File: config.mk
export PLATFORM = asap7
export DESIGN_NAME = sram_client_arbiter
export DESIGN_NICKNAME = d
export VERILOG_FILES = /design/src/rtl/sram_arb_pkg.sv /design/src/rtl/arb_timeout_counter.sv /design/src/rtl/sram_client_arbiter.sv
export SDC_FILE = /design/constraint.sdc
export NUM_CORES = 1
export LEC_CHECK = 0
export ABC_AREA = 0
export BUFFER_PORTS_ARGS = -buffer_cell BUFx2_ASAP7_75t_R
export CAP_MARGIN = 10
export CORE_ASPECT_RATIO = 1.1
export CORE_MARGIN = 0.75
export CORE_UTILIZATION = 50
export CORNER = BC
export CTS_BUF_LIST = BUFx8_ASAP7_75t_R
export CTS_CLUSTER_SIZE = 24
export DETAILED_ROUTE_END_ITERATION = 7
export PLACE_DENSITY = 0.83
export SYNTH_ARGS = -nofsm -noshare
export SYNTH_HDL_FRONTEND = slang
export SYNTH_SLANG_ARGS = --single-unit
File: constraint.sdc
# times in ps, capacitances in fF
create_clock -name clk -period 255 [get_ports clk]
set_input_delay 25.5 -clock clk [delete_from_list [all_inputs] [get_ports clk]]
set_output_delay 25.5 -clock clk [all_outputs]
set_load 1 [all_outputs]
File: src/rtl/sram_arb_pkg.sv
// Shared types for the SRAM client arbiter: client IDs, FSM states, VGA phase codes
// and the latched Wishbone request bundle.
package sram_arb_pkg;

  localparam int ADDR_W = 32;
  localparam int DATA_W = 32;
  localparam int SEL_W  = 4;

  typedef enum logic [1:0] {
    CLI_CPU  = 2'd0,
    CLI_VGA  = 2'd1,
    CLI_UART = 2'd2,
    CLI_NONE = 2'd3
  } client_e;

  typedef enum logic [1:0] {
    ST_IDLE    = 2'd0,
    ST_ACTIVE  = 2'd1,
    ST_RELEASE = 2'd2
  } arb_state_e;

  typedef enum logic [1:0] {
    VGA_INACTIVE   = 2'd0,
    VGA_PRE_ACTIVE = 2'd1,
    VGA_ACTIVE     = 2'd2
  } vga_state_e;

  typedef struct packed {
    logic              we;
    logic [ADDR_W-1:0] addr;
    logic [DATA_W-1:0] wdata;
    logic [SEL_W-1:0]  sel;
  } wb_req_t;

endpackage

File: src/rtl/arb_timeout_counter.sv
// Counts cycles of an open bus transaction; expired is high in the last allowed cycle.
module arb_timeout_counter #(
  parameter int TIMEOUT_CYCLES = 255
) (
  input  logic clk,
  input  logic nrst,
  input  logic clr,
  input  logic en,
  output logic expired
);

  localparam int CNT_W = (TIMEOUT_CYCLES > 1) ? $clog2(TIMEOUT_CYCLES) : 1;
  localparam logic [CNT_W-1:0] LAST = CNT_W'(TIMEOUT_CYCLES - 1);

  logic [CNT_W-1:0] cnt;

  always_ff @(posedge clk or negedge nrst) begin
    if (!nrst)
      cnt <= '0;
    else if (clr)
      cnt <= '0;
    else if (en && !expired)
      cnt <= cnt + CNT_W'(1);
  end

  assign expired = en && (cnt == LAST);

endmodule

File: src/rtl/sram_client_arbiter.sv
// Arbitrates CPU, UART and VGA onto a single Wishbone master port; VGA has absolute
// priority, CPU/UART alternate, and a stalled slave is aborted after TIMEOUT_CYCLES.
module sram_client_arbiter
  import sram_arb_pkg::*;
#(
  parameter int TIMEOUT_CYCLES = 255,
  parameter bit RR_INIT        = 1'b0
) (
  input  logic        clk,
  input  logic        nrst,
  input  logic        cpu_req,
  input  logic        cpu_we,
  input  logic [31:0] cpu_addr,
  input  logic [31:0] cpu_wdata,
  input  logic [3:0]  cpu_sel,
  output logic [31:0] cpu_rdata,
  output logic        cpu_ack,
  input  logic        uart_req,
  input  logic        uart_we,
  input  logic [31:0] uart_addr,
  input  logic [31:0] uart_wdata,
  input  logic [3:0]  uart_sel,
  output logic [31:0] uart_rdata,
  output logic        uart_ack,
  input  logic        vga_req,
  input  logic [31:0] vga_addr,
  input  logic [3:0]  vga_sel,
  input  logic [1:0]  vga_state,
  output logic [31:0] vga_rdata,
  output logic        vga_busy,
  output logic        wb_cyc,
  output logic        wb_stb,
  output logic        wb_we,
  output logic [31:0] wb_adr,
  output logic [31:0] wb_dat_o,
  output logic [3:0]  wb_sel,
  input  logic [31:0] wb_dat_i,
  input  logic        wb_ack,
  output logic [1:0]  current_client,
  output logic        bus_err
);

  arb_state_e state, next_state;
  client_e    grant_cli, lat_cli;
  wb_req_t    grant_req, lat_req;
  logic       grant_vld;
  logic       rr_ptr;  // 0: CPU served last, 1: UART served last
  logic       vga_block;
  logic       expired;
  logic       txn_end, txn_to;

  assign vga_block = (vga_state == VGA_PRE_ACTIVE) || (vga_state == VGA_ACTIVE);
  assign txn_end   = (state == ST_ACTIVE) && (wb_ack || expired);
  assign txn_to    = (state == ST_ACTIVE) && expired && !wb_ack;

  arb_timeout_counter #(.TIMEOUT_CYCLES(TIMEOUT_CYCLES)) u_timeout (
    .clk     (clk),
    .nrst    (nrst),
    .clr     (state != ST_ACTIVE),
    .en      (state == ST_ACTIVE),
    .expired (expired)
  );

  always_comb begin
    grant_cli = CLI_NONE;
    if (vga_req)
      grant_cli = CLI_VGA;
    else if (!vga_block && cpu_req && uart_req)
      grant_cli = rr_ptr ? CLI_CPU : CLI_UART;
    else if (!vga_block && cpu_req)
      grant_cli = CLI_CPU;
    else if (!vga_block && uart_req)
      grant_cli = CLI_UART;
  end

  assign grant_vld = (grant_cli != CLI_NONE);

  always_comb begin
    grant_req = '0;
    case (grant_cli)
      CLI_CPU:  grant_req = {cpu_we, cpu_addr, cpu_wdata, cpu_sel};
      CLI_UART: grant_req = {uart_we, uart_addr, uart_wdata, uart_sel};
      CLI_VGA:  grant_req = {1'b0, vga_addr, 32'd0, vga_sel};
      default:  grant_req = '0;
    endcase
  end

  always_ff @(posedge clk or negedge nrst) begin
    if (!nrst)
      state <= ST_IDLE;
    else
      state <= next_state;
  end

  always_comb begin
    next_state = state;
    case (state)
      ST_IDLE:    if (grant_vld) next_state = ST_ACTIVE;
      ST_ACTIVE:  if (txn_end) next_state = ST_RELEASE;
      ST_RELEASE: next_state = ST_IDLE;
      default:    next_state = ST_IDLE;
    endcase
  end

  always_comb begin
    wb_cyc         = 1'b0;
    wb_stb         = 1'b0;
    wb_we          = 1'b0;
    current_client = CLI_NONE;
    vga_busy       = 1'b1;
    case (state)
      ST_ACTIVE: begin
        wb_cyc         = 1'b1;
        wb_stb         = 1'b1;
        wb_we          = lat_req.we;
        current_client = lat_cli;
        vga_busy       = !((lat_cli == CLI_VGA) && wb_ack);
      end
      ST_RELEASE: current_client = lat_cli;
      default: ;
    endcase
  end

  assign wb_adr    = lat_req.addr;
  assign wb_dat_o  = lat_req.wdata;
  assign wb_sel    = lat_req.sel;
  assign vga_rdata = wb_dat_i;

  // Grant latch and round-robin pointer update happen together at the IDLE edge.
  always_ff @(posedge clk or negedge nrst) begin
    if (!nrst) begin
      lat_req <= '0;
      lat_cli <= CLI_NONE;
      rr_ptr  <= RR_INIT;
    end else if (state == ST_IDLE && grant_vld) begin
      lat_req <= grant_req;
      lat_cli <= grant_cli;
      if (grant_cli == CLI_CPU)
        rr_ptr <= 1'b0;
      else if (grant_cli == CLI_UART)
        rr_ptr <= 1'b1;
    end
  end

  // Completion: acks land in RELEASE; a timeout forces read data to zero.
  always_ff @(posedge clk or negedge nrst) begin
    if (!nrst) begin
      cpu_ack    <= 1'b0;
      uart_ack   <= 1'b0;
      bus_err    <= 1'b0;
      cpu_rdata  <= '0;
      uart_rdata <= '0;
    end else begin
      cpu_ack  <= txn_end && (lat_cli == CLI_CPU);
      uart_ack <= txn_end && (lat_cli == CLI_UART);
      bus_err  <= txn_to;
      if (txn_end && lat_cli == CLI_CPU) begin
        if (txn_to)
          cpu_rdata <= '0;
        else if (!lat_req.we)
          cpu_rdata <= wb_dat_i;
      end
      if (txn_end && lat_cli == CLI_UART) begin
        if (txn_to)
          uart_rdata <= '0;
        else if (!lat_req.we)
          uart_rdata <= wb_dat_i;
      end
    end
  end

endmodule

==> key figures, run 1 <==
Finish
  • Fillers: about 1000
  • Fraction of layout instances using a drive strength above 1: 0.496
  • Finished Cell Area: around 150 um2
  • Final cell count without fillers: 1341
  • Most frequent cells in the layout: 427 x BUFx2, 149 x DFFASRHQNx1, 149 x TIEHIx1, 146 x INVx1, 71 x OA21x2
  • Layout area overhead: 34.3%
  • Antenna cells: 0
  • FF/Latch Area: around 56 um2
  • Leading cell type in the layout, fill and taps excluded: BUFx2
  • Final net count: 1428
  • Footprint of the multi-input gates: 35.3 um2

Setup path
  • Cell chain of the critical path: OR2x2 > OR5x2 > OA31x2 > OR4x2 > AO32x1
  • CP peak stage delay: 61 ps
  • Critical Path Fanout Max: 32
  • Levels on crit path: 5
  • Critical Path Start Type: register
  • Worst R2R Setup Slack: between 4 and 5 ps
  • Slowest CP cell: OR4x2
  • Worst Path Required: ~300 ps
  • WP buf/inv: 0
  • Kind of cell adding the most delay to the critical path: simple AND/OR/NAND/NOR gates
  • Setup CP Type: register to register
  • Worst Setup End Kind: register
  • Arrival time worst endpoint: 293 ps
  • R2R cell count: 5

Synthesis
  • Mapped cell area: 110 um2
  • Yosys top cell by area: DFFASRHQNx1
  • Avg Inst Size Synth: 0.146 um2
  • Synth cell types: 27
  • Ys async rst share: 1.00
  • Synth top area cells: DFFASRHQNx1 51%, BUFx2 9.8%, OA21x2 6.6%, AO32x1 6.0%, INVx1 5.8%
  • Synth Instances: 753
  • Ys Warns: 1
  • Ys flop type: DFFASRHQNx1
  • Share of the synthesized area in the top cell type: 0.514
  • Register area share after synthesis: 0.514
  • Post-synthesis register bit count: 149

Status
  • Status: finished, final reports clean

Drt
  • M3 WL: 1290 um
  • Routed vias/inst: 6.94
  • Via count: around 9300
  • ANT nets after route: 0
  • WL final: around 2800 um
  • DRC: 0
  • Wire per inst: 2.08 um
  • M2 wire length: 872 um
  • Wire length on M4: about 470 um
  • Detailed Route Iter0 Violations: 299
  • 1st-pass router iterations: 4

Clocking
  • Clock Latency Late Sink: 48 ps
  • CTS Sinks: 149
  • CTS tree: done
  • Post-CTS sizing: 0
  • Clock transition at path regs: roughly 15 ps
  • H-tree depth: 4
  • Clk buf depth: 2
  • Clock root buffer: BUFx8
  • Clock buffer count from CTS: 17

Pwr
  • Lkg Pwr: 0.0641 uW
  • PD cells: 28200 nW/um2
  • Worst vdd ir: roughly 0.0073 V

Global route
  • GR Layer Usage M2: 0.271
  • GRT Util Overall: 0.125
  • First-pass GRT wire length: 4280 um
  • Largest net degree at the start of global routing: 61
  • Final global-route overflow total: 0
  • Top Usage Layer GRT: M2
  • M3 Resource Use GR: 0.243
  • Number of global-route vias before repair: about 8700
  • M4 GRT Util: 0.0640

Worst hold path
  • WHS Path Cells: 3
  • Hold Crit Class: primary input to register

Die
  • Die area: 267 um2
  • Die X: 15.6 um
  • Io pins: 387
  • Core area: roughly 220 um2
  • Die H: 17.0 um
  • Effective utilization at floorplan: 0.507
  • Site row count: between 50 and 60

Timing
  • Fin Setup TNS: 0 ps
  • Fin crit share: 0.981
  • Min Hold Slack: around 1.9 ps
  • Maximum clock frequency: between 3000 and 4000 MHz
  • Post-layout min period: 250 ps
  • Hold Vio Cnt, Final: 0
  • Max_slew headroom: 0.620
  • Final setup vio count: 0
  • Worst Max-Slew Pin Slew: 121 ps
  • Clk_skew: 3.29 ps
  • RSZ-0062 raised after global routing: no
  • Pins Over Slew Limit: 0
  • Final worst slack: 4.73 ps

Flow run
  • Max cap viols: 0

Place
  • IO buf count: 386
  • Final Wtd Congestion: 0.596
  • Placed cells: around 1300
  • Placed inst area: ~140 um2
  • Worst slack, placed: about 13 ps
  • Post-DP HPWL: 2090 um
## final timing paths
path | start | endpoint
min in group asynchronous | nrst | wb_adr[9]
min | uart_wdata[13] | wb_dat_o[13]
max in group asynchronous | nrst | cpu_rdata[7]
min reg2reg | cpu_rdata[14] | cpu_rdata[14]
max | u_timeout.cnt[3] | cpu_rdata[10]
max reg2reg | u_timeout.cnt[3] | cpu_rdata[10]
## final cells by class
type                            instances  area share
Clock buffer                           17      0.0201
Clock inverter                         15      0.0220
Inverter                              146      0.0433
Multi-Input combinational cell        303       0.239
Sequential cell                       149       0.383
Tap cell                              114      0.0225
Tie cell                              149      0.0441
Timing Repair Buffer                  448       0.226
## synthesized netlist by cell type, types with 2 or more instances
| library cell | number |
|---|---|
| AND2x2 | 7 |
| AND3x1 | 9 |
| AND4x1 | 9 |
| AO21x1 | 10 |
| AO221x1 | 33 |
| AO222x2 | 36 |
| AO32x1 | 57 |
| BUFx2 | 148 |
| BUFx6f | 6 |
| DFFASRHQNx1 | 149 |
| INVx1 | 146 |
| NAND2x1 | 44 |
| OA211x2 | 4 |
| OA21x2 | 71 |
| OAI21x1 | 5 |
| OR2x2 | 2 |
| OR3x1 | 3 |
| OR4x1 | 2 |
| OR4x2 | 2 |
| XOR2x2 | 3 |
## state kept, by name (all words and copies together) (netlist names)
register	flops
uart_rdata	32
lat_req	1
rr_ptr	1
wb_sel	4
state	2
cpu_ack	1
wb_dat_o	32
uart_ack	1
bus_err	1
wb_adr	32
u_timeout.cnt	8
cpu_rdata	32
lat_cli	2
## worst reg2reg max path: stages (launching register included)
cell and delay (ps):
DFFASRHQNx1 48, OR2x2 21, OR5x2 47, OA31x2 21
OR4x2 61, AO32x1 46
## cells by family after synthesis
family | after synthesis | synth area share
compound gates | 218 | 0.248
xor+xnor | 4 | 0.00584
other cells | 1 | 0.000398
buf+inv | 300 | 0.164
flops | 149 | 0.514
simple gates | 81 | 0.0675
## per-stage QoR
stage          power (uW)   util
6_report             4170  0.681
5_1_grt              4320  0.681
3_5_place_dp         3420  0.638
2_1_floorplan        3000      -
3_3_place_gp         3390  0.638
4_1_cts              4180  0.679
## what timing repair did
item,in CTS,in global routing
hold buffers,38,4
setup buffers,0,0
endpoints found under the hold margin,96,4
endpoints found under the setup margin,0,0
## report_power, final
group,leakage (uW),total [uW],internal [uW],switching [uW]
Combinational,0.0435,1880,1010,873
Clock,0.00389,753,350,402
Sequential,0.0168,1540,1350,188
## per-layer routing
layer	vias up	share of wire
M2	4884	0.31
M5	2	0.057
M4	203	0.17
M7	-	0
M6	0	0
M1	3295	-
M3	927	0.46
Power figures use the tool's default switching activity.
==> run 2: changes to the inputs <==
--- a/config.mk
+++ b/config.mk
@@ -16,6 +16,7 @@
 export CTS_CLUSTER_SIZE = 24
 export DETAILED_ROUTE_END_ITERATION = 7
 export PLACE_DENSITY = 0.83
+export REMOVE_ABC_BUFFERS = 1
 export SYNTH_ARGS = -nofsm -noshare
 export SYNTH_HDL_FRONTEND = slang
 export SYNTH_SLANG_ARGS = --single-unit
==> key figures, run 2 (synthesis gave the netlist of run 1 again) <==
Global route
  • Number of global-route vias before repair: between 8000 and 9000
  • First-pass GRT wire length: around 4400 um
  • Largest net degree at the start of global routing: about 80
  • Final global-route overflow total: 0
  • GRT Util Overall: 0.128

Setup path
  • CP peak stage delay: around 53 ps
  • Setup CP Type: register to output port
  • Critical Path Start Type: register
  • Slowest CP cell: DFFASRHQNx1
  • Arrival time worst endpoint: 213 ps
  • Worst Path Required: 230 ps
  • Critical Path Fanout Max: 12
  • Kind of cell adding the most delay to the critical path: buffers and inverters
  • Critical Path Most Common Cell: INVx1
  • WP buf/inv: 5
  • Cell chain of the critical path: INVx1 > NAND2x1 > INVx1 > BUFx3 > AND4x1 > INVx1 > BUFx2
  • Worst Setup End Kind: output port

Finish
  • Layout area overhead: 36.1%
  • Final net count: approximately 1500
  • Finished Cell Area: about 150 um2
  • Fin util: 0.689
  • Most frequent cells in the layout: 454 x BUFx2, 149 x DFFASRHQNx1, 149 x TIEHIx1, 146 x INVx1, 71 x OA21x2
  • Leading cell type in the layout, fill and taps excluded: BUFx2
  • Antenna cells: 0
  • Fraction of layout instances using a drive strength above 1: 0.508

Clocking
  • CTS tree: done
  • Clk buf depth: 2
  • Clock Latency Late Sink: approximately 48 ps
  • Clock transition at path regs: around 14 ps
  • Clock buffer count from CTS: 17
  • H-tree depth: 4
  • Post-CTS sizing: 0
  • CTS Sinks: approximately 150
  • Clock root buffer: BUFx8

Die
  • Die H: roughly 17 um
  • Die area: 267 um2
  • Core area: 217 um2
  • Die X: 15.6 um
  • Io pins: 387
  • Site row count: 57
  • Effective utilization at floorplan: 0.507

Pwr
  • Worst vdd ir: 0.00847 V
  • Lkg Pwr: 0.0658 uW
  • PD cells: 28100 nW/um2

Status
  • Status: finished, final reports clean

Flow run
  • Max cap viols: 0

Drt
  • Via count: slightly above 9000
  • ANT nets after route: 0
  • DRC: 0
  • Routed vias/inst: 6.78
  • Wire per inst: 2.06 um
  • WL final: 2830 um
  • Detailed Route Iter0 Violations: 217
  • 1st-pass router iterations: 4

Timing
  • Worst Max-Slew Pin Slew: around 130 ps
  • Pins Over Slew Limit: 0
  • Hold Vio Cnt, Final: 0
  • Maximum clock frequency: between 4000 and 5000 MHz
  • Post-layout min period: 239 ps
  • Clk_skew: between 2 and 3 ps
  • Final setup vio count: 0
  • Fin Setup TNS: 0 ps
  • Min Hold Slack: 3.08 ps
  • Max_slew headroom: 0.594
  • RSZ-0062 raised after global routing: no
  • Fin crit share: 0.936

Place
  • IO buf count: 386
  • Placed inst area: 138 um2
  • Post-DP HPWL: 2110 um
  • Final Wtd Congestion: 0.606

Worst hold path
  • Hold Crit Class: primary input to register
[run 2: cell count changes in the layout (fill, tap and decap cells not counted)]
cell | before | now
BUFx2 | 427 | 454
INVx5 | 2 | 4
CKINVDCx5p33 | 4 | 3
BUFx3 | 14 | 19
BUFx6f | 7 | 5
INVx4 | 2 | 1
[run 2: area by class of cell]
class,instances,area (um2)
inverter,146,6.39
clock buffer,17,2.97
sequential,149,56.5
tie,149,6.52
fill,1028,67.4
timing repair buffer,478,35.5
multi-input combinational,303,35.3
clock inverter,15,3.05
tap,114,3.32
[run 2: worst paths after layout]
check                            startpoint             end  slack, ps  depth (start not counted)
setup / recovery                   state[0]        vga_busy         16                          7
hold / removal                      uart_we     lat_req[68]          3                          3
setup reg to reg           u_timeout.cnt[3]  uart_rdata[12]         17                          5
hold reg to reg              uart_rdata[30]  uart_rdata[30]         46                          2
max in group asynchronous              nrst       wb_adr[4]        174                          3
min in group asynchronous              nrst   cpu_rdata[30]          3                          2
[run 2: power breakdown]
group          total (uW)  internal [uW]  switching [uW]
logic                1920           1030             885
registers            1540           1350             186
clock network         745            350             395
[run 2: per-layer routing]
metal / GRT usage / vias to the layer above / routed length, um
M5: 0.0489 / 0 / 159
M6: 0 / 0 / 0
M2: 0.272 / 4805 / 839
M4: 0.0672 / 176 / 514
M7: 0 / - / 0
M3: 0.249 / 955 / 1310
M1: - / 3355 / -
[run 2: per-stage QoR]
| step | power (uW) | cells | setup WS, ps |
|---|---|---|---|
| floorplan | 2790 | 747 | -98.9 |
| global placement | 3390 | 1270 | 26.6 |
| detailed placement | 3420 | 1270 | 24.1 |
| CTS | 4200 | 1371 | 14.3 |
| global route | 4340 | 1371 | 4.44 |
| finish | 4200 | 1371 | 16.4 |
[run 2: worst min-delay path, stage by stage]
cell     delay, ps
BUFx2           10
AO221x1         16
OA21x2          12
[run 2: repair_timing]
| item | 4_1_cts | 5_1_grt |
|---|---|---|
| hold endpoints to repair | 111 | 0 |
| setup buffers | 0 | 0 |
| setup endpoints to repair | 0 | 0 |
| hold buffers | 69 | 0 |
==> run 3: changes to the inputs <==
--- a/config.mk
+++ b/config.mk
@@ -8,9 +8,11 @@
 export ABC_AREA = 0
 export BUFFER_PORTS_ARGS = -buffer_cell BUFx2_ASAP7_75t_R
 export CAP_MARGIN = 10
+export CELL_PAD_IN_SITES_DETAIL_PLACEMENT = 1
+export CELL_PAD_IN_SITES_GLOBAL_PLACEMENT = 2
 export CORE_ASPECT_RATIO = 1.1
 export CORE_MARGIN = 0.75
-export CORE_UTILIZATION = 50
+export CORE_UTILIZATION = 31
 export CORNER = BC
 export CTS_BUF_LIST = BUFx8_ASAP7_75t_R
 export CTS_CLUSTER_SIZE = 24
==> key figures, run 3 (synthesis gave the netlist of run 1 again) <==
Setup path
  • Slowest CP cell: OR4x2
  • Worst Path Required: 298 ps
  • Critical Path Fanout Max: 32
  • Critical Path Start Type: register
  • Cell chain of the critical path: OR2x2 > OR5x2 > OA31x2 > OR4x2 > AO32x1
  • Setup CP Type: register to register
  • Worst Setup End Kind: register
  • Arrival time worst endpoint: 293 ps
  • CP peak stage delay: 57 ps

Place
  • Post-DP HPWL: 2390 um
  • Placed inst area: about 140 um2
  • Final Wtd Congestion: 0.586
  • Worst slack, placed: 12.0 ps
  • IO buf count: 386
  • Placed cells: 1300

Timing
  • Maximum clock frequency: 3990 MHz
  • Fin crit share: 0.983
  • Worst Max-Slew Pin Slew: 161 ps
  • RSZ-0062 raised after global routing: no
  • Max_slew headroom: 0.497
  • Pins Over Slew Limit: 0
  • Clk_skew: around 3.2 ps
  • Post-layout min period: 251 ps
  • Final setup vio count: 0
  • Final worst slack: between 4 and 5 ps
  • Hold Vio Cnt, Final: 0
  • Fin Setup TNS: 0 ps

Pwr
  • Lkg Pwr: 0.0651 uW
  • PD cells: 28100 nW/um2
  • Worst vdd ir: roughly 0.0053 V
  • Pwr Total: 4170 uW

Drt
  • Wire length on M4: 426 um
  • 1st-pass router iterations: 4
  • WL final: 3180 um
  • Via count: 9334
  • M2 wire length: between 1000 and 1500 um
  • ANT nets after route: 0
  • Wire per inst: 2.28 um
  • DRC: 0
  • Routed vias/inst: approximately 6.7
  • M3 WL: 1440 um
  • Detailed Route Iter0 Violations: 211

Global route
  • Largest net degree at the start of global routing: 70
  • Number of global-route vias before repair: 8945
  • First-pass GRT wire length: 4900 um
  • Final global-route overflow total: 0
  • GRT Util Overall: 0.0929

Finish
  • Antenna cells: 0
  • Finished Cell Area: approximately 150 um2
  • Final cell count without fillers: 1392
  • Leading cell type in the layout, fill and taps excluded: BUFx2
  • Layout area overhead: 35.3%
  • Footprint of the multi-input gates: 35.3 um2
  • Fillers: approximately 2200
  • Final net count: ~1400
  • FF/Latch Area: between 50 and 60 um2
  • Most frequent cells in the layout: 445 x BUFx2, 149 x DFFASRHQNx1, 149 x TIEHIx1, 148 x INVx1, 71 x OA21x2
  • Fraction of layout instances using a drive strength above 1: 0.502

Status
  • Status: finished, final reports clean

Die
  • Site row count: 72
  • Io pins: ~390
  • Die area: 413 um2
  • Effective utilization at floorplan: 0.315
  • Die X: around 19 um
  • Die H: 21.2 um
  • Core area: 349 um2

Clocking
  • CTS tree: done
  • Clock root buffer: BUFx8
  • Clock buffer count from CTS: 17
  • Clock transition at path regs: roughly 13 ps
  • CTS Sinks: between 100 and 150
  • Post-CTS setup buffers: 0
  • Clock Latency Late Sink: 49 ps
  • H-tree depth: 4
  • Clk buf depth: 2

Worst hold path
  • Hold Crit Class: primary input to asynchronous set/reset pin

Flow run
  • Max cap viols: 0
==> run 3: changes by cell type in the layout (fill, tap and decap cells not counted), sizes merged <==
cell,delta
BUF,-8
CKINVDC,-5
INV,+4
==> run 3: layer usage <==
layer / track usage / vias up
M7: 0 / -
M6: 0 / 0
M5: 0.0279 / 4
M4: 0.0504 / 168
M3: 0.176 / 770
M2: 0.205 / 5055
M1: - / 3337
==> run 3: worst max-delay path, delay by kind of cell (launching register included) <==
kind / cells / cell delay, ps
simple gates: 3 / 126
compound gates: 2 / 59
flops: 1 / 48
==> run 3: cell type report <==
type,count,share of cell area
sequential,149,0.380
tap,144,0.0282
clock inverter,14,0.0112
tie,149,0.0438
clock buffer,18,0.0212
multi-input combinational,303,0.238
inverter,146,0.0430
timing repair buffer,469,0.235
==> run 3: through the flow <==
stage / utilization / hold WS (ps)
finish: 0.427 / 1.54
global route: 0.427 / -0.0157
CTS: 0.425 / 0.146
detailed placement: 0.400 / 43.2
global placement: 0.400 / 43.1
floorplan: - / -0.292
==> run 3: worst paths after layout <==
| path | end | cells past startpoint | from | slack [ps] |
|---|---|---|---|---|
| max in group asynchronous | wb_dat_o[6] | 3 | nrst | 163 |
| hold reg to reg | cpu_rdata[18] | 2 | cpu_rdata[18] | 46 |
| setup / recovery | uart_rdata[29] | 5 | u_timeout.cnt[3] | 4 |
| setup reg to reg | uart_rdata[29] | 5 | u_timeout.cnt[3] | 4 |
| hold / removal | cpu_rdata[30] | 2 | nrst | 2 |
| min in group clk | wb_dat_o[24] | 3 | cpu_wdata[24] | 2 |
==> run 3: power breakdown <==
part / switching, uW / leakage [uW] / internal, uW / total, uW
Combinational: 893 / 0.0447 / 1020 / 1910
Clock: 371 / 0.00367 / 353 / 725
Sequential: 185 / 0.0168 / 1350 / 1540
==> run 3: repair_timing <==
| action | 4_1_cts | 5_1_grt |
|---|---|---|
| resized for setup | 0 | 0 |
| endpoints found under the hold margin | 84 | 6 |
| hold buffers | 54 | 6 |
